The PDK used here is ASAP7 with modified .lib files: the timing, capacitance and power values were changed, while the .lef, .gds and wire RC files are unchanged. All results below are for the modified .lib, and differ from what the original PDK gives.

$ cat src/rtl/int8_divmod.sv
// Sequential unsigned 8-bit divider: restoring shift-subtract, one quotient bit per clock.
// Results are registered and held until the next accepted start.
module int8_divmod (
    input  logic       clk,
    input  logic       rst,
    input  logic       start,
    input  logic [7:0] a,
    input  logic [7:0] b,
    output logic       busy,
    output logic       done,
    output logic [7:0] quotient,
    output logic [7:0] remainder,
    output logic       div_zero
);

    localparam logic [1:0] StIdle = 2'd0;
    localparam logic [1:0] StRun  = 2'd1;
    localparam logic [1:0] StDone = 2'd2;

    logic [1:0] state_q, state_d;
    logic [7:0] q_q, q_d;
    logic [8:0] r_q, r_d;
    logic [7:0] b_q, b_d;
    logic [2:0] cnt_q, cnt_d;
    logic       busy_q, busy_d;
    logic       done_q, done_d;
    logic [7:0] quotient_q, quotient_d;
    logic [7:0] remainder_q, remainder_d;
    logic       div_zero_q, div_zero_d;

    logic [8:0] trial;
    logic [8:0] diff;
    logic       no_borrow;
    logic [7:0] q_step;
    logic [8:0] r_step;

    always_comb begin
        trial     = {r_q[7:0], q_q[7]};
        diff      = trial - {1'b0, b_q};
        no_borrow = (trial >= {1'b0, b_q});
        q_step    = {q_q[6:0], no_borrow};
        r_step    = no_borrow ? diff : trial;
    end

    always_comb begin
        state_d     = state_q;
        q_d         = q_q;
        r_d         = r_q;
        b_d         = b_q;
        cnt_d       = cnt_q;
        quotient_d  = quotient_q;
        remainder_d = remainder_q;
        div_zero_d  = div_zero_q;

        case (state_q)
            StIdle, StDone: begin
                // DONE accepts a new request exactly like IDLE for back-to-back use
                if (start) begin
                    if (b != 8'd0) begin
                        state_d = StRun;
                        q_d     = a;
                        r_d     = 9'd0;
                        b_d     = b;
                        cnt_d   = 3'd0;
                    end else begin
                        state_d     = StDone;
                        quotient_d  = 8'hFF;
                        remainder_d = a;
                        div_zero_d  = 1'b1;
                    end
                end else begin
                    state_d = StIdle;
                end
            end
            StRun: begin
                q_d   = q_step;
                r_d   = r_step;
                cnt_d = cnt_q + 3'd1;
                if (cnt_q == 3'd7) begin
                    state_d     = StDone;
                    quotient_d  = q_step;
                    remainder_d = r_step[7:0];
                    div_zero_d  = 1'b0;
                end
            end
            default: state_d = StIdle;
        endcase

        busy_d = (state_d == StRun);
        done_d = (state_d == StDone);
    end

    always_ff @(posedge clk) begin
        if (rst) begin
            state_q     <= StIdle;
            q_q         <= 8'd0;
            r_q         <= 9'd0;
            b_q         <= 8'd0;
            cnt_q       <= 3'd0;
            busy_q      <= 1'b0;
            done_q      <= 1'b0;
            quotient_q  <= 8'd0;
            remainder_q <= 8'd0;
            div_zero_q  <= 1'b0;
        end else begin
            state_q     <= state_d;
            q_q         <= q_d;
            r_q         <= r_d;
            b_q         <= b_d;
            cnt_q       <= cnt_d;
            busy_q      <= busy_d;
            done_q      <= done_d;
            quotient_q  <= quotient_d;
            remainder_q <= remainder_d;
            div_zero_q  <= div_zero_d;
        end
    end

    assign busy      = busy_q;
    assign done      = done_q;
    assign quotient  = quotient_q;
    assign remainder = remainder_q;
    assign div_zero  = div_zero_q;

endmodule

$ cat config.mk
export PLATFORM = asap7
export DESIGN_NAME = int8_divmod
export DESIGN_NICKNAME = d
export VERILOG_FILES = /design/src/rtl/int8_divmod.sv
export SDC_FILE = /design/constraint.sdc
export NUM_CORES = 1
export LEC_CHECK = 0
export BC_NLDM_LIB_FILES = /design/modified/asap7sc7p5t_AO_RVT_FF_nldm_211120.lib /design/modified/asap7sc7p5t_INVBUF_RVT_FF_nldm_220122.lib /design/modified/asap7sc7p5t_OA_RVT_FF_nldm_211120.lib /design/modified/asap7sc7p5t_SIMPLE_RVT_FF_nldm_211120.lib /design/modified/asap7sc7p5t_SEQ_RVT_FF_nldm_220123.lib
export BUFFER_PORTS_ARGS = -buffer_cell BUFx2_ASAP7_75t_R
export CORE_MARGIN = 2
export CORE_UTILIZATION = 45
export CORNER = BC
export DETAILED_ROUTE_END_ITERATION = 10
export PLACE_DENSITY_LB_ADDON = 0.2
export SLEW_MARGIN = 20
export SYNTH_ARGS = -nofsm -noshare
export SYNTH_HDL_FRONTEND = slang
export SYNTH_SLANG_ARGS = --single-unit
$ cat constraint.sdc
# times in ps, capacitances in fF
create_clock -name clk -period 156 [get_ports clk]
set_input_delay 23.4 -clock clk [delete_from_list [all_inputs] [get_ports clk]]
set_output_delay 23.4 -clock clk [all_outputs]
set_load 10 [all_outputs]
$ cat asap7_excerpts/config.mk
# From asap7/config.mk (excerpt)
# A value set with ?= is a default, which the design's own settings replace.
export DONT_USE_CELLS          = *x1p*_ASAP7* *xp*_ASAP7*
export DONT_USE_CELLS          += SDF* ICG*
export IO_PLACER_H             ?= M4
export IO_PLACER_V             ?= M5
export MIN_ROUTING_LAYER       ?= M2
export MIN_CLK_ROUTING_LAYER   ?= M4
export MAX_ROUTING_LAYER       ?= M7
$ cat asap7_excerpts/tech.lef
# From asap7/lef/asap7_tech_1x_201209.lef (excerpt)
LAYER M1
  TYPE ROUTING ;
  DIRECTION VERTICAL ;
  PITCH 0.036 ;
  WIDTH 0.018 ;
END M1
LAYER M2
  TYPE ROUTING ;
  DIRECTION HORIZONTAL ;
  WIDTH 0.018 ;
  PITCH 0.045 0.036 ;
END M2
LAYER M3
  TYPE ROUTING ;
  DIRECTION VERTICAL ;
  PITCH 0.036 ;
  WIDTH 0.018 ;
END M3
LAYER M4
  TYPE ROUTING ;
  DIRECTION HORIZONTAL ;
  PITCH 0.048 ;
  WIDTH 0.024 ;
END M4
LAYER M5
  TYPE ROUTING ;
  DIRECTION VERTICAL ;
  PITCH 0.048 ;
  WIDTH 0.024 ;
END M5
LAYER M6
  TYPE ROUTING ;
  DIRECTION HORIZONTAL ;
  PITCH 0.064 ;
  WIDTH 0.032 ;
END M6
LAYER M7
  TYPE ROUTING ;
  DIRECTION VERTICAL ;
  PITCH 0.064 ;
  WIDTH 0.032 ;
  TYPE ROUTING ;
  DIRECTION VERTICAL ;
END M7
# From asap7/lef/asap7sc7p5t_28_R_1x_220121a.lef (excerpt)
SITE asap7sc7p5t
  CLASS CORE ;
  SIZE 0.054 BY 0.270 ;
END asap7sc7p5t
$ cat asap7_excerpts/setRC.tcl
# From asap7/setRC.tcl (excerpt)
# kohm/um and fF/um, for estimates until the routed wires are extracted.
set_layer_rc -layer M2 -resistance 4.62311E-02 -capacitance 1.84542E-01
set_layer_rc -layer M3 -resistance 3.63251E-02 -capacitance 1.53955E-01
set_layer_rc -layer M4 -resistance 2.03083E-02 -capacitance 1.89434E-01
set_layer_rc -layer M5 -resistance 1.93005E-02 -capacitance 1.71593E-01
set_layer_rc -layer M6 -resistance 1.18619E-02 -capacitance 1.76146E-01
set_layer_rc -layer M7 -resistance 1.25311E-02 -capacitance 1.47030E-01
set_wire_rc -signal -resistance 3.23151E-02 -capacitance 1.73323E-01
set_wire_rc -clock -resistance 5.13971E-02 -capacitance 1.44549E-01
$ cat asap7_excerpts/modified/cells.lib
/* Modified .lib (not the original ASAP7 values) */
/* An excerpt, not the whole library; the values are the modified ones that the flow read. It holds,
   for a selection of cell families, the type with the most total area after synthesis of the first
   run. It also covers part of the worst setup path after synthesis of the first run. Some of that
   path's arcs have their delay table, with only the index points near the path's slews and loads.
   Of an arc's conditions, only those that set its delay on the path are kept. Further tables are
   examples, with their first few index points only. All files have the units and conditions of the
   first. Other cells, attributes and tables are omitted. */
/* /design/modified/asap7sc7p5t_AO_RVT_FF_nldm_211120.lib (modified) */
library (asap7sc7p5t_AO_RVT_FF_nldm_211120) {
  delay_model : table_lookup;
  capacitive_load_unit (1,ff);
  leakage_power_unit : "1pW";
  time_unit : "1ps";
  voltage_unit : "1V";
  input_threshold_pct_fall : 50;
  input_threshold_pct_rise : 50;
  nom_voltage : 0.77;
  output_threshold_pct_fall : 50;
  output_threshold_pct_rise : 50;
  slew_lower_threshold_pct_fall : 10;
  slew_lower_threshold_pct_rise : 10;
  slew_upper_threshold_pct_fall : 90;
  slew_upper_threshold_pct_rise : 90;
  lu_table_template (delay_template_7x7_x1) {
    variable_1 : input_net_transition;
    variable_2 : total_output_net_capacitance;
  }
  cell (AO21x1_ASAP7_75t_R) {
    area : 0.08748;
    leakage_power () {
      value : 101.699;
    }
    pin (Y) {
      direction : output;
      function : "(A1 * A2) + (B)";
      max_capacitance : 46.08;
    }
    pin (A1) {
      direction : input;
      capacitance : 0.595208;
      rise_capacitance : 0.595208;
      fall_capacitance : 0.587133;
    }
    pin (A2) {
      direction : input;
      capacitance : 0.608806;
      rise_capacitance : 0.608806;
      fall_capacitance : 0.608641;
    }
    pin (B) {
      direction : input;
      capacitance : 0.609084;
      rise_capacitance : 0.601745;
      fall_capacitance : 0.609084;
    }
  }
  cell (AOI21x1_ASAP7_75t_R) {
    area : 0.11664;
    pin (Y) {
      direction : output;
      function : "(!A1 * !B) + (!A2 * !B)";
      max_capacitance : 23.04;
      timing () {
        related_pin : "A2";
        timing_sense : negative_unate;
        timing_type : combinational;
        cell_fall (delay_template_7x7_x1) {
          index_1 ("20, 40");
          index_2 ("5.76, 11.52");
          values ( \
            "10.9823, 17.5331", \
            "13.0087, 19.7393" \
          );
        }
      }
    }
    pin (A1) {
      direction : input;
      capacitance : 1.1902;
      rise_capacitance : 1.17435;
      fall_capacitance : 1.1902;
    }
    pin (A2) {
      direction : input;
      capacitance : 1.04618;
      rise_capacitance : 1.04529;
      fall_capacitance : 1.04618;
    }
    pin (B) {
      direction : input;
      capacitance : 1.19196;
      rise_capacitance : 1.19196;
      fall_capacitance : 1.18956;
    }
  }
}
/* /design/modified/asap7sc7p5t_INVBUF_RVT_FF_nldm_220122.lib (modified) */
library (asap7sc7p5t_INVBUF_RVT_FF_nldm_211120) {
  lu_table_template (delay_template_7x7_x1) {
    variable_1 : input_net_transition;
    variable_2 : total_output_net_capacitance;
  }
  power_lut_template (power_template_7x7_x1) {
    variable_1 : input_transition_time;
    variable_2 : total_output_net_capacitance;
  }
  cell (BUFx2_ASAP7_75t_R) {
    area : 0.0729;
    leakage_power () {
      value : 97.416;
    }
    pin (Y) {
      direction : output;
      function : "A";
      max_capacitance : 92.16;
      timing () {
        related_pin : "A";
        timing_sense : positive_unate;
        timing_type : combinational;
        cell_rise (delay_template_7x7_x1) {
          index_1 ("5, 10");
          index_2 ("1.44, 2.88, 5.76");
          values ( \
            "7.05815, 8.33019, 10.5858", \
            "7.90625, 9.17505, 11.432" \
          );
        }
      }
    }
    pin (A) {
      direction : input;
      capacitance : 0.513567;
      rise_capacitance : 0.513567;
      fall_capacitance : 0.513268;
    }
  }
  cell (INVx1_ASAP7_75t_R) {
    area : 0.04374;
    leakage_power () {
      value : 25.1145;
    }
    pin (Y) {
      direction : output;
      function : "!A";
      max_capacitance : 46.08;
      timing () {
        related_pin : "A";
        timing_sense : negative_unate;
        timing_type : combinational;
        cell_fall (delay_template_7x7_x1) {
          index_1 ("10, 20, 40");
          index_2 ("2.88, 5.76, 11.52");
          values ( \
            "9.43685, 14.9189, 25.9422", \
            "11.9179, 17.6368, 28.5814", \
            "15.5163, 22.6174, 33.9527" \
          );
        }
      }
      internal_power () {
        related_pin : "A";
        rise_power (power_template_7x7_x1) {
          index_1 ("5, 10");
          index_2 ("0.72, 1.44, 2.88");
          values ( \
            "0.226365, 0.233135, 0.23869", \
            "0.217951, 0.222025, 0.226149" \
          );
        }
      }
    }
    pin (A) {
      direction : input;
      capacitance : 0.690553;
      rise_capacitance : 0.690515;
      fall_capacitance : 0.690553;
    }
  }
}
/* /design/modified/asap7sc7p5t_OA_RVT_FF_nldm_211120.lib (modified) */
library (asap7sc7p5t_OA_RVT_FF_nldm_211120) {
  lu_table_template (delay_template_7x7_x1) {
    variable_1 : input_net_transition;
    variable_2 : total_output_net_capacitance;
  }
  power_lut_template (power_template_7x7_x1) {
    variable_1 : input_transition_time;
    variable_2 : total_output_net_capacitance;
  }
  cell (OA211x2_ASAP7_75t_R) {
    area : 0.11664;
    leakage_power () {
      value : 105.475;
    }
    pin (Y) {
      direction : output;
      function : "(A1 * B * C) + (A2 * B * C)";
      max_capacitance : 92.16;
      timing () {
        related_pin : "C";
        timing_sense : positive_unate;
        timing_type : combinational;
        when : "(A1 * A2 * B)";
        cell_fall (delay_template_7x7_x1) {
          index_1 ("10, 20");
          index_2 ("1.44, 2.88, 5.76");
          values ( \
            "19.2093, 21.1642, 24.2644", \
            "21.4074, 23.3655, 26.4556" \
          );
        }
      }
      internal_power () {
        related_pin : "C";
        when : "(!A1 * A2 * B)";
        rise_power (power_template_7x7_x1) {
          index_1 ("5, 10, 20");
          index_2 ("1.44, 2.88");
          values ( \
            "0.258802, 0.265568", \
            "0.256402, 0.262939", \
            "0.253423, 0.258945" \
          );
        }
      }
    }
    pin (A1) {
      direction : input;
      capacitance : 0.579048;
      rise_capacitance : 0.574204;
      fall_capacitance : 0.579048;
    }
    pin (A2) {
      direction : input;
      capacitance : 0.610348;
      rise_capacitance : 0.609972;
      fall_capacitance : 0.610348;
    }
    pin (B) {
      direction : input;
      capacitance : 0.467608;
      rise_capacitance : 0.467608;
      fall_capacitance : 0.460411;
    }
    pin (C) {
      direction : input;
      capacitance : 0.478569;
      rise_capacitance : 0.478569;
      fall_capacitance : 0.469882;
    }
  }
}
/* /design/modified/asap7sc7p5t_SIMPLE_RVT_FF_nldm_211120.lib (modified) */
library (asap7sc7p5t_SIMPLE_RVT_FF_nldm_250407) {
  lu_table_template (delay_template_7x7) {
    variable_1 : input_net_transition;
    variable_2 : total_output_net_capacitance;
  }
  cell (AND2x2_ASAP7_75t_R) {
    area : 0.08748;
    cell_leakage_power : 79.5089;
    leakage_power () {
      value : 79.5089;
    }
    pin (Y) {
      direction : output;
      function : "(A * B)";
      max_capacitance : 92.16;
    }
    pin (A) {
      direction : input;
      capacitance : 0.63339;
      rise_capacitance : 0.63339;
      fall_capacitance : 0.620744;
    }
    pin (B) {
      direction : input;
      capacitance : 0.646252;
      rise_capacitance : 0.645276;
      fall_capacitance : 0.646252;
    }
  }
  cell (AND5x1_ASAP7_75t_R) {
    area : 0.11664;
    pin (Y) {
      direction : output;
      function : "(A * B * C * D * E)";
      max_capacitance : 368.64;
      timing () {
        related_pin : "D";
        timing_sense : positive_unate;
        timing_type : combinational;
        cell_rise (delay_template_7x7) {
          index_1 ("10, 20, 40, 80");
          index_2 ("5.76, 11.52");
          values ( \
            "28.3938, 38.7503", \
            "29.2544, 39.5977", \
            "30.6319, 41.0103", \
            "32.6236, 43.1109" \
          );
        }
      }
    }
    pin (A) {
      direction : input;
      capacitance : 0.633675;
      rise_capacitance : 0.631584;
      fall_capacitance : 0.633675;
    }
    pin (B) {
      direction : input;
      capacitance : 0.583564;
      rise_capacitance : 0.583564;
      fall_capacitance : 0.572217;
    }
    pin (C) {
      direction : input;
      capacitance : 0.581981;
      rise_capacitance : 0.581981;
      fall_capacitance : 0.569623;
    }
    pin (D) {
      direction : input;
      capacitance : 0.58162;
      rise_capacitance : 0.58162;
      fall_capacitance : 0.568585;
    }
    pin (E) {
      direction : input;
      capacitance : 0.627654;
      rise_capacitance : 0.627654;
      fall_capacitance : 0.613645;
    }
  }
  cell (FAx1_ASAP7_75t_R) {
    area : 0.20412;
    cell_leakage_power : 155.61;
    leakage_power () {
      value : 155.61;
    }
    pin (CON) {
      direction : output;
      function : "(!A * !B) + (!A * !CI) + (!B * !CI)";
      max_capacitance : 46.08;
      timing () {
        related_pin : "A";
        timing_sense : negative_unate;
        timing_type : combinational;
        cell_rise (delay_template_7x7) {
          index_1 ("5, 10, 20");
          index_2 ("0.72, 1.44");
          values ( \
            "10.675, 13.5478", \
            "11.7043, 14.5867", \
            "13.5871, 16.4694" \
          );
        }
      }
    }
    pin (SN) {
      direction : output;
      function : "(A * B * !CI) + (A * !B * CI) + (!A * B * CI) + (!A * !B * !CI)";
      max_capacitance : 46.08;
    }
    pin (A) {
      direction : input;
      capacitance : 2.57453;
      rise_capacitance : 2.57453;
      fall_capacitance : 2.57216;
    }
    pin (B) {
      direction : input;
      capacitance : 2.82489;
      rise_capacitance : 2.82077;
      fall_capacitance : 2.82489;
    }
    pin (CI) {
      direction : input;
      capacitance : 2.08063;
      rise_capacitance : 2.07779;
      fall_capacitance : 2.08063;
    }
  }
  cell (NAND2x1_ASAP7_75t_R) {
    area : 0.08748;
    cell_leakage_power : 63.5298;
    leakage_power () {
      value : 63.5298;
    }
    pin (Y) {
      direction : output;
      function : "(!A) + (!B)";
      max_capacitance : 46.08;
      timing () {
        related_pin : "A";
        timing_sense : negative_unate;
        timing_type : combinational;
        cell_rise (delay_template_7x7) {
          index_1 ("5, 10, 20");
          index_2 ("0.72, 1.44");
          values ( \
            "3.87747, 4.8786", \
            "4.69699, 5.7041", \
            "6.14715, 7.34545" \
          );
        }
      }
    }
    pin (A) {
      direction : input;
      capacitance : 1.12214;
      rise_capacitance : 1.12214;
      fall_capacitance : 1.08712;
    }
    pin (B) {
      direction : input;
      capacitance : 1.12377;
      rise_capacitance : 1.1221;
      fall_capacitance : 1.12377;
    }
  }
  cell (NOR2x1_ASAP7_75t_R) {
    area : 0.08748;
    cell_leakage_power : 55.9649;
    leakage_power () {
      value : 55.9649;
    }
    pin (Y) {
      direction : output;
      function : "(!A * !B)";
      max_capacitance : 46.08;
      timing () {
        related_pin : "A";
        timing_sense : negative_unate;
        timing_type : combinational;
        cell_rise (delay_template_7x7) {
          index_1 ("5, 10, 20");
          index_2 ("0.72, 1.44");
          values ( \
            "4.11866, 5.26536", \
            "4.85846, 6.04176", \
            "5.81156, 7.22238" \
          );
        }
      }
    }
    pin (A) {
      direction : input;
      capacitance : 1.02407;
      rise_capacitance : 0.989585;
      fall_capacitance : 1.02407;
    }
    pin (B) {
      direction : input;
      capacitance : 1.03794;
      rise_capacitance : 1.03794;
      fall_capacitance : 1.0361;
    }
  }
  cell (OR3x1_ASAP7_75t_R) {
    area : 0.08748;
    cell_leakage_power : 45.1402;
    leakage_power () {
      value : 45.1402;
    }
    pin (Y) {
      direction : output;
      function : "(A) + (B) + (C)";
      max_capacitance : 46.08;
    }
    pin (A) {
      direction : input;
      capacitance : 0.705991;
      rise_capacitance : 0.705991;
      fall_capacitance : 0.704664;
    }
    pin (B) {
      direction : input;
      capacitance : 0.662242;
      rise_capacitance : 0.649577;
      fall_capacitance : 0.662242;
    }
    pin (C) {
      direction : input;
      capacitance : 0.697969;
      rise_capacitance : 0.683816;
      fall_capacitance : 0.697969;
    }
  }
  cell (OR3x2_ASAP7_75t_R) {
    area : 0.10206;
    pin (Y) {
      direction : output;
      function : "(A) + (B) + (C)";
      max_capacitance : 92.16;
      timing () {
        related_pin : "C";
        timing_sense : positive_unate;
        timing_type : combinational;
        cell_rise (delay_template_7x7) {
          index_1 ("5, 10, 20");
          index_2 ("1.44, 2.88");
          values ( \
            "11.1079, 13.1235", \
            "12.5106, 14.5163", \
            "14.9485, 16.959" \
          );
        }
      }
    }
    pin (A) {
      direction : input;
      capacitance : 0.706937;
      rise_capacitance : 0.706937;
      fall_capacitance : 0.705819;
    }
    pin (B) {
      direction : input;
      capacitance : 0.662185;
      rise_capacitance : 0.649395;
      fall_capacitance : 0.662185;
    }
    pin (C) {
      direction : input;
      capacitance : 0.694881;
      rise_capacitance : 0.680797;
      fall_capacitance : 0.694881;
    }
  }
  cell (XNOR2x2_ASAP7_75t_R) {
    area : 0.16038;
    cell_leakage_power : 100.337;
    leakage_power () {
      value : 100.337;
    }
    pin (Y) {
      direction : output;
      function : "(A * B) + (!A * !B)";
      max_capacitance : 92.16;
      timing () {
        related_pin : "A";
        timing_sense : non_unate;
        timing_type : combinational;
        cell_rise (delay_template_7x7) {
          index_1 ("5, 10");
          index_2 ("1.44, 2.88, 5.76");
          values ( \
            "11.8191, 13.1115, 15.4319", \
            "12.4777, 13.7732, 16.0912" \
          );
        }
      }
    }
    pin (A) {
      direction : input;
      capacitance : 0.952371;
      rise_capacitance : 0.94673;
      fall_capacitance : 0.952371;
    }
    pin (B) {
      direction : input;
      capacitance : 0.892619;
      rise_capacitance : 0.892619;
      fall_capacitance : 0.808031;
    }
  }
}
/* /design/modified/asap7sc7p5t_SEQ_RVT_FF_nldm_220123.lib (modified) */
library (asap7sc7p5t_SEQ_RVT_FF_nldm_220123) {
  lu_table_template (delay_template_7x7) {
    variable_1 : input_net_transition;
    variable_2 : total_output_net_capacitance;
  }
  power_lut_template (passive_power_template_7x1) {
    variable_1 : input_transition_time;
  }
  cell (DFFHQNx1_ASAP7_75t_R) {
    area : 0.2916;
    leakage_power () {
      value : 122.065;
    }
    pin (QN) {
      direction : output;
      function : "IQN";
      max_capacitance : 46.08;
      timing () {
        related_pin : "CLK";
        timing_sense : non_unate;
        timing_type : rising_edge;
        cell_rise (delay_template_7x7) {
          index_1 ("5, 10");
          index_2 ("2.88, 5.76");
          values ( \
            "31.4743, 38.2206", \
            "32.6134, 39.3749" \
          );
        }
      }
    }
    pin (CLK) {
      direction : input;
      capacitance : 0.54289;
      rise_capacitance : 0.538147;
      fall_capacitance : 0.54289;
      internal_power () {
        when : "(!D * !QN)";
        fall_power (passive_power_template_7x1) {
          index_1 ("5, 10");
          values ( \
            "0.781034, 0.774729" \
          );
        }
      }
    }
    pin (D) {
      direction : input;
      capacitance : 0.646204;
      rise_capacitance : 0.646204;
      fall_capacitance : 0.644026;
    }
    ff (IQN,IQNN) {
      clocked_on : "CLK";
      next_state : "!D";
    }
  }
}
(results with the modified .lib)
The excerpt's cells in the synthesized netlist of the first run:

Cells by type
* DFFHQNx1: count 46, area 13.414 um^2
* OA211x2: count 30, area 3.499 um^2
* INVx1: count 43, area 1.881 um^2
* NAND2x1: count 19, area 1.662 um^2
* AO21x1: count 18, area 1.575 um^2
* AND2x2: count 16, area 1.400 um^2
* XNOR2x2: count 8, area 1.283 um^2
* BUFx2: count 13, area 0.948 um^2
* OR3x1: count 6, area 0.525 um^2
* NOR2x1: count 5, area 0.437 um^2
* AOI21x1: count 3, area 0.350 um^2
* FAx1: count 1, area 0.204 um^2
* AND5x1: count 1, area 0.117 um^2
* OR3x2: count 1, area 0.102 um^2
* other types (23): count 95, area 11.810 um^2
* total: count 305, area 39.206 um^2

Worst setup path after synthesis of the first run, arc by arc:

No wires, ideal clock.

* path kind: reg2reg
* launch clock arrival: 0.0 ps

Arcs
* DFFHQNx1: pins CLK->QN, edge in and out rise->rise, input transition 0.0 ps, output load 3.20 fF, arc delay 31.1 ps
* INVx1: pins A->Y, edge in and out rise->fall, input transition 20.5 ps, output load 3.39 fF, arc delay 13.0 ps
* OA211x2: pins C->Y, edge in and out fall->fall, input transition 17.1 ps, output load 1.41 fF, arc delay 20.7 ps
* AOI221x1: pins B2->Y, edge in and out fall->rise, input transition 7.5 ps, output load 3.94 fF, arc delay 13.0 ps
* AOI21x1: pins A2->Y, edge in and out rise->fall, input transition 23.7 ps, output load 6.82 fF, arc delay 12.6 ps
* OAI21x1: pins A2->Y, edge in and out fall->rise, input transition 20.4 ps, output load 6.38 fF, arc delay 17.3 ps
* AND5x1: pins D->Y, edge in and out rise->rise, input transition 28.7 ps, output load 0.68 fF, arc delay 20.7 ps
* OR3x2: pins C->Y, edge in and out rise->rise, input transition 8.0 ps, output load 0.65 fF, arc delay 10.8 ps

* arrival: 139.3 ps
* required time: 145.0 ps
* slack: 5.8 ps

(results with the modified .lib)
==> results of run 1 <==
## power by group
part | switching, mW | internal, mW | leakage (nW)
clock | 0.161 | 0.0841 | 0.417
combinational | 0.229 | 0.267 | 21.9
sequential | 0.0220 | 0.512 | 6.09
## critical path, cell delays in order, from the launching register on
cell	delay, ps
DFFHQNx1	34
XNOR2x2	15
AND3x1	16
AND5x2	22
NOR3x2	10
OAI21x1	8
BUFx3	10
AND2x2	10
OA31x2	13
## routing by layer
layer | vias to the layer above | part of all wire, % | GRT usage [%] | wire length [um]
M2 | 1627 | 41 | 12.7 | 351
M1 | 1197 | - | - | -
M7 | - | 0 | 0 | 0
M4 | 24 | 6.6 | 2.02 | 56
M5 | 0 | 3.4 | 1.59 | 29
M3 | 127 | 49 | 11.9 | 417
M6 | 0 | 0 | 0 | 0
## synth_stat cells (all sizes together)
library cell	number	area (um^2)
AND2	17	1.55
AO22	4	0.525
OR2	5	0.437
AO21	18	1.57
AO32	4	0.467
OR4	3	0.306
OR3	7	0.627
XOR2	3	0.481
OAI21	5	0.583
OA21	22	2.25
AND3	14	1.22
OA211	30	3.50
AOI21	3	0.350
AOI221	1	0.204
NAND2	19	1.66
XNOR2	8	1.28
AOI22	2	0.292
NAND3	1	0.160
AOI211	9	1.57
AND5	2	0.408
NOR3	2	0.452
AND4	2	0.204
AO211	1	0.233
AO221	9	1.31
DFFHQN	46	13.4
OA22	1	0.146
INV	46	2.06
FA	1	0.204
MAJ	1	0.131
NOR2	5	0.437
BUF	13	0.948
OA31	1	0.219
## worst max-delay path by stage
| stage | slack [ps] | endpoint | from |
|---|---|---|---|
| 5_1_grt | 8 | remainder[5] | b_q[7] |
| 4_1_cts | 13 | remainder[5] | b_q[7] |
| 6_report | 10 | remainder[5] | b_q[7] |
| 2_1_floorplan | 6 | remainder[0] | b_q[0] |
| 3_3_place_gp | 7 | remainder[0] | b[7] |
| 3_5_place_dp | 6 | remainder[0] | b[7] |
## flip-flops by register name, summed over array words and instances, names as in the netlist
register,flops
busy,1
done,1
r_q,8
quotient,8
q_q,8
remainder,8
div_zero,1
cnt_q,3
b_q,8
## metrics by stage
| stage | setup slack (ps) | util [%] | cells | hold WS [ps] |
|---|---|---|---|---|
| 3_3_place_gp | 6.66 | 55.1 | 423 | 28.1 |
| 5_1_grt | 7.60 | 55.9 | 431 | 2.21 |
| 4_1_cts | 12.9 | 55.9 | 431 | 3.73 |
| 2_1_floorplan | 5.77 | - | 305 | 26.0 |
| 6_report | 9.72 | 55.9 | 431 | 3.88 |
| 3_5_place_dp | 6.04 | 55.1 | 423 | 28.1 |
## logic make-up (layout without fill, tap and decap cells)
family	count (synthesis)	count (layout)	synth area share, %
DFF	46	46	34.2
adders and majority gates	2	2	0.855
AOI/OAI and AO/OA	110	110	33.7
xor gates and xnor gates	11	11	4.50
and+or+nand+nor	77	77	19.0
buffers and inverters	59	119	7.66
## cell type report
class                   instances  area share, %
well taps                      66           4.19
repair buffers                 65           11.2
multi-input cells             200           49.6
clock inverters                 2          0.349
inverters                      46           4.47
clock buffers                   6           1.02
flip-flops and latches         46           29.2
==> flow_metrics.py, run 1 <==
metrics = {
    "routing": {
        "routed-via-count": 2975,
        "wl_per_cell_um": 1.98,
        "postRouteAntennaNets": 0,
        "drc": 0,
        "drt_iter0_markers": 107,
        "first_pass_iters": 4,
        "routed_wirelength_um": 854,
        "viasPerCell": 6.90,
    },
    "place": {
        "place_area_um2": 45.3,
        "place_hpwl_um": 660,
        "place_congestion": 0.556,
        "portBuffers": 37,
    },
    "floorplan": {
        "num_rows": 33,
        "die_area_um2": 178,
        "fp.dieW_um": 13.3,
        "start_util_pct": 47.7,
        "core_area_um2": 82.3,
        "die_height_um": 13.3,
        "ioPinCount": 38,
    },
    "grt": {
        "track_usage_pct": 5.82,
        "grt_max_degree": 28,
        "overflow": 0,
        "grt_pass1_vias": 2786,
        "grt_pass1_wl_um": 1360,
    },
    "finish": {
        "design_area_um2": 46.0,
        "n_fill_cell": 484,
        "final_common_cell": "DFFHQNx1",
        "regArea_um2": 13.4,
        "nNetsFinal": 384,
        "diodes": 0,
        "syn2layout_area_growth_pct": 17.2,
        "final_cell_mix": "46 x DFFHQNx1, 43 x INVx1, 42 x BUFx2",
        "multi_input_area_um2": 22.8,
        "drive_gt1_share_pct": 46.0,
    },
    "critical_path": {
        "crit_type": "flip-flop to flip-flop",
        "reg2reg_depth": 8,
        "rr_startpoint": "b_q[7]",
        "crit_path_end_kind": "flip-flop",
        "worstReg2RegEnd": "remainder[5]",
        "path_max_fanout": 8,
        "crit_required_ps": 173,
        "arrival_ps": 163,
        "r2r_slack_ps": 10,
        "critPathLaunchType": "flip-flop",
    },
    "yosys": {
        "avgSynthCellArea_um2": 0.129,
        "yosysWarningCount": 1,
        "syn_area_um2": 39.2,
        "netlist_instances": 305,
        "synthDistinctLibCells": 37,
        "yosysSeqAreaShare_pct": 34.2,
        "ys_seq_elements": 46,
        "syn_nets": 325,
    },
    "cts": {
        "clk_path_buf_depth": 2,
        "cts-resized-gates": 0,
        "cts_hold_buf": 0,
        "insertion_delay_ps": 23,
        "cts.sink_count": 46,
        "cts_buffers": 5,
        "cts_setup_buffers": 0,
        "clk_pin_slew_ps": 20,
        "cts-root-buf": "BUFx2",
        "htreeDepth": 2,
        "cts_tree": "built",
    },
    "sta": {
        "worst_pin_slew_ps": 49.6,
        "finalHoldViolCount": 0,
        "tns_ps": 0,
        "slew_violations": 0,
        "rsz0062_at_grt": "false",
        "finClkSkew_ps": 3.45,
        "timing.fmax_mhz": 6840,
        "setup_viol": 0,
        "period_share_pct": 93.8,
        "maxSlewHeadroom_pct": 84.5,
        "min_period_ps": 146,
    },
    "run_status": {
        "status": "finished clean",
    },
    "worst_hold_path": {
        "worstHoldEndpoint": "cnt_q[1]",
        "hold_path_depth": 2,
        "hp-start": "rst",
        "hp-class": "input port to flip-flop",
    },
    "flow_run": {
        "cap_violations": 0,
    },
    "pwr": {
        "total_power_mw": 1.27,
        "p_leak_nw": 28.4,
        "cellPowerDensity_mw_per_mm2": 27700,
        "ir_worst_vdd_mv": 6.83,
    },
}
Power figures use the tool's default switching activity.
==> inputs of run 2 (changes only) <==
--- a/config.mk
+++ b/config.mk
@@ -8,7 +8,7 @@
 export BC_NLDM_LIB_FILES = /design/modified/asap7sc7p5t_AO_RVT_FF_nldm_211120.lib /design/modified/asap7sc7p5t_INVBUF_RVT_FF_nldm_220122.lib /design/modified/asap7sc7p5t_OA_RVT_FF_nldm_211120.lib /design/modified/asap7sc7p5t_SIMPLE_RVT_FF_nldm_211120.lib /design/modified/asap7sc7p5t_SEQ_RVT_FF_nldm_220123.lib
 export BUFFER_PORTS_ARGS = -buffer_cell BUFx2_ASAP7_75t_R
 export CORE_MARGIN = 2
-export CORE_UTILIZATION = 45
+export CORE_UTILIZATION = 58
 export CORNER = BC
 export DETAILED_ROUTE_END_ITERATION = 10
 export PLACE_DENSITY_LB_ADDON = 0.2
(results with the modified .lib)
==> flow_metrics.py, run 2 (synthesis gave the netlist of run 1 again) <==
metrics = {
    "floorplan": {
        "fp.dieW_um": 12.2,
        "die_height_um": 12.2,
        "die_area_um2": 149,
        "core_area_um2": 63.8,
        "start_util_pct": 61.4,
        "ioPinCount": 38,
        "num_rows": 29,
    },
    "sta": {
        "worst_pin_slew_ps": 44.5,
        "finClkSkew_ps": 3.37,
        "slew_violations": 0,
        "finalHoldViolCount": 0,
        "maxSlewHeadroom_pct": 86.1,
        "rsz0062_at_grt": "false",
        "finalWorstSetupSlack_ps": 9.59,
        "setup_viol": 0,
        "min_period_ps": 146,
        "period_share_pct": 93.9,
        "tns_ps": 0,
        "timing.fmax_mhz": 6830,
    },
    "routing": {
        "routed-via-count": 2990,
        "drt_iter0_markers": 110,
        "routed_wirelength_um": 801,
        "first_pass_iters": 4,
        "wl_per_cell_um": 1.89,
        "postRouteAntennaNets": 0,
        "drc": 0,
        "viasPerCell": 7.07,
    },
    "worst_hold_path": {
        "hp-class": "input port to flip-flop",
        "hold_path_depth": 2,
        "worstHoldEndpoint": "cnt_q[1]",
        "hp-start": "rst",
    },
    "grt": {
        "overflow": 0,
        "track_usage_pct": 6.47,
        "grt_pass1_vias": 2763,
        "grt_pass1_wl_um": 1290,
        "grt_max_degree": 28,
    },
    "run_status": {
        "status": "finished clean",
    },
    "finish": {
        "regArea_um2": 13.4,
        "multi_input_area_um2": 22.8,
        "utilization_pct": 72.0,
        "final_common_cell": "DFFHQNx1",
        "syn2layout_area_growth_pct": 17.3,
        "diodes": 0,
        "final_cell_mix": "46 x DFFHQNx1, 43 x INVx1, 42 x BUFx2",
        "nNetsFinal": 384,
        "drive_gt1_share_pct": 46.0,
        "n_fill_cell": 344,
    },
    "cts": {
        "clk_path_buf_depth": 2,
        "cts_setup_buffers": 0,
        "insertion_delay_ps": 23,
        "htreeDepth": 2,
        "cts-resized-gates": 0,
        "cts_buffers": 5,
        "cts_hold_buf": 0,
        "clk_pin_slew_ps": 19,
        "cts.sink_count": 46,
        "cts_tree": "built",
        "cts-root-buf": "BUFx2",
    },
    "critical_path": {
        "crit_path_end_kind": "flip-flop",
        "crit_type": "flip-flop to flip-flop",
        "crit_required_ps": 172,
        "r2r_slack_ps": 10,
        "path_max_fanout": 8,
        "cp_slowest_cell": "DFFHQNx1",
        "arrival_ps": 162,
        "path_cells": "XNOR2x2, AND3x1, AND5x2, NOR3x2, OAI21x1, AND5x1, OR3x2",
        "critPathLaunchType": "flip-flop",
        "rr_startpoint": "b_q[7]",
        "worstReg2RegEnd": "remainder[0]",
        "slowest_delay_ps": 33,
        "reg2reg_depth": 7,
    },
    "place": {
        "place_congestion": 0.575,
        "post-place-ws_ps": 2.31,
        "portBuffers": 37,
        "place_hpwl_um": 626,
    },
    "pwr": {
        "total_power_mw": 1.34,
        "cellPowerDensity_mw_per_mm2": 29100,
        "ir_worst_vdd_mv": 9.62,
        "p_leak_nw": 28.7,
    },
    "flow_run": {
        "cap_violations": 0,
    },
}
[run 2: cell count changes in the layout (fill, tap and decap cells not counted)]
cell,before,now
INVx4,0,1
INVx2,4,3
BUFx16f,0,1
INVx5,1,0
[run 2: how the worst max path moves through the flow]
stage           start      endpoint  cells past startpoint
6_report       b_q[7]  remainder[0]                      7
5_1_grt        b_q[7]  remainder[0]                      7
4_1_cts        b_q[7]  remainder[0]                      7
3_5_place_dp     b[7]  remainder[0]                      8
3_3_place_gp     b[7]  remainder[0]                      8
2_1_floorplan  b_q[0]  remainder[0]                      7
[run 2: layout make-up]
cell class	instances	area share, %
Multi-Input combinational cell	200	49.6
Clock inverter	1	0.190
Inverter	46	4.47
Timing Repair Buffer	65	11.2
Clock buffer	7	1.71
Sequential cell	46	29.2
Tap cell	58	3.68
[run 2: per-layer routing]
layer | GRT usage (%) | part of all wire (%) | vias up | routed length (um)
M4 | 2.15 | 8.7 | 24 | 70
M6 | 0 | 0 | 0 | 0
M1 | - | - | 1198 | -
M5 | 1.77 | 3.9 | 0 | 31
M7 | 0 | 0 | - | 0
M3 | 12.8 | 47 | 168 | 379
M2 | 14.6 | 40 | 1600 | 319
[run 2: power by group]
| group | switching, mW | internal, mW | total, mW |
|---|---|---|---|
| combinational | 0.231 | 0.268 | 0.499 |
| sequential | 0.0208 | 0.512 | 0.533 |
| clock | 0.157 | 0.150 | 0.307 |
[run 2: worst max-delay path, delay by kind of cell, from the launching register on]
| family | cells | cell delay (ps) |
|---|---|---|
| AOI/OAI and AO/OA | 1 | 9 |
| xor gates and xnor gates | 1 | 15 |
| DFF | 1 | 33 |
| and+or+nand+nor | 5 | 79 |
[run 2: metrics by stage]
step,cells,hold WS (ps),area [um^2]
6_report,423,6.21,46.0
2_1_floorplan,305,26.0,39.2
5_1_grt,423,4.71,46.0
4_1_cts,423,6.62,46.0
3_3_place_gp,415,27.9,45.1
3_5_place_dp,415,27.8,45.1
==> inputs of run 3 (changes only) <==
==> constraint.sdc (replaced) <==
# times in ps, capacitances in fF
create_clock -name clk -period 165 [get_ports clk]
set_input_delay 24.75 -clock clk [delete_from_list [all_inputs] [get_ports clk]]
set_output_delay 24.75 -clock clk [all_outputs]
set_load 10 [all_outputs]
(results with the modified .lib)
==> flow_metrics.py, run 3 (synthesis gave the netlist of run 1 again) <==
metrics = {
    "finish": {
        "drive_gt1_share_pct": 45.0,
        "n_fill_cell": 369,
        "diodes": 0,
        "nNetsFinal": 377,
        "syn2layout_area_growth_pct": 15.7,
        "final_cell_mix": "46 x DFFHQNx1, 43 x INVx1, 42 x BUFx2",
        "final_common_cell": "DFFHQNx1",
    },
    "place": {
        "place_hpwl_um": 636,
        "post-place-ws_ps": 10.5,
        "place_congestion": 0.569,
        "portBuffers": 37,
    },
    "sta": {
        "setup_viol": 0,
        "maxSlewHeadroom_pct": 84.8,
        "rsz0062_at_grt": "false",
        "finClkSkew_ps": 2.68,
        "finalWorstSetupSlack_ps": 14.6,
        "finalHoldViolCount": 0,
        "timing.fmax_mhz": 6650,
        "worst_pin_slew_ps": 48.7,
        "slew_violations": 0,
        "period_share_pct": 91.2,
        "tns_ps": 0,
        "min_period_ps": 150,
    },
    "routing": {
        "viasPerCell": 7.34,
        "routed_wirelength_um": 823,
        "routed-via-count": 3053,
        "drc": 0,
        "postRouteAntennaNets": 0,
        "first_pass_iters": 4,
        "drt_iter0_markers": 127,
        "wl_per_cell_um": 1.98,
    },
    "cts": {
        "cts.sink_count": 46,
        "cts-resized-gates": 0,
        "cts-root-buf": "BUFx2",
        "clk_path_buf_depth": 2,
        "htreeDepth": 2,
        "cts_hold_buf": 0,
        "insertion_delay_ps": 23,
        "cts_buffers": 5,
        "cts_tree": "built",
        "clk_pin_slew_ps": 19,
        "cts_setup_buffers": 0,
    },
    "pwr": {
        "cellPowerDensity_mw_per_mm2": 27700,
        "total_power_mw": 1.26,
        "p_leak_nw": 27.8,
        "ir_worst_vdd_mv": 7.29,
    },
    "critical_path": {
        "crit_path_end_kind": "flip-flop",
        "arrival_ps": 167,
        "crit_required_ps": 181,
        "critPathLaunchType": "flip-flop",
        "r2r_slack_ps": 15,
        "path_max_fanout": 10,
        "crit_type": "flip-flop to flip-flop",
    },
    "floorplan": {
        "start_util_pct": 61.4,
        "fp.dieW_um": 12.2,
        "die_height_um": 12.2,
        "num_rows": 29,
        "ioPinCount": 38,
        "die_area_um2": 149,
        "core_area_um2": 63.8,
    },
    "grt": {
        "grt_pass1_vias": 2882,
        "overflow": 0,
        "grt_max_degree": 28,
        "grt_pass1_wl_um": 1350,
        "track_usage_pct": 6.72,
    },
    "flow_run": {
        "cap_violations": 0,
    },
    "worst_hold_path": {
        "hp-class": "input port to flip-flop",
    },
    "run_status": {
        "status": "finished clean",
    },
}
run 3: cell types whose count changed in the layout (fill, tap and decap cells not counted), sizes merged:
cell and change:
BUF -7
run 3: power breakdown:
| group | total [mW] | internal, mW | switching, mW |
|---|---|---|---|
| logic | 0.458 | 0.242 | 0.215 |
| registers | 0.506 | 0.484 | 0.0219 |
| clock network | 0.291 | 0.142 | 0.149 |
run 3: layer usage:
layer	wire, um	up-vias	track usage, %
M5	27	0	1.55
M7	0	-	0
M2	307	1660	14.9
M3	405	184	13.9
M6	0	0	0
M1	-	1183	-
M4	83	26	2.12
run 3: final timing paths:
| check | end | depth (start not counted) | from |
|---|---|---|---|
| worst max-delay path | remainder[0] | 7 | b_q[4] |
| worst min-delay path | b_q[4] | 2 | b[4] |
| worst max register to register | remainder[0] | 7 | b_q[4] |
| worst min register to register | q_q[4] | 1 | q_q[3] |
run 3: metrics by stage:
stage          instances  hold WS, ps  util, %  instance area, um^2
2_1_floorplan        305         27.0        -                 39.2
3_3_place_gp         408         28.0     69.7                 44.5
3_5_place_dp         408         28.0     69.7                 44.5
4_1_cts              416         12.8     71.0                 45.4
5_1_grt              416         11.5     71.0                 45.4
6_report             416         12.5     71.0                 45.4
run 3: area by class of cell:
class	count	area, um^2	area share (%)
inverter	46	2.06	4.53
clock buffer	7	0.787	1.74
sequential	46	13.4	29.6
tap	58	1.69	3.73
multi-input combinational	200	22.8	50.2
timing repair buffer	58	4.53	10.0
clock inverter	1	0.0875	0.193
run 3: critical path: stages (launching register included):
cell	delay (ps)
DFFHQNx1	37
XNOR2x2	14
AND2x2	14
AND5x2	21
NOR3x2	10
OAI21x1	12
AND5x1	21
OR3x2	11
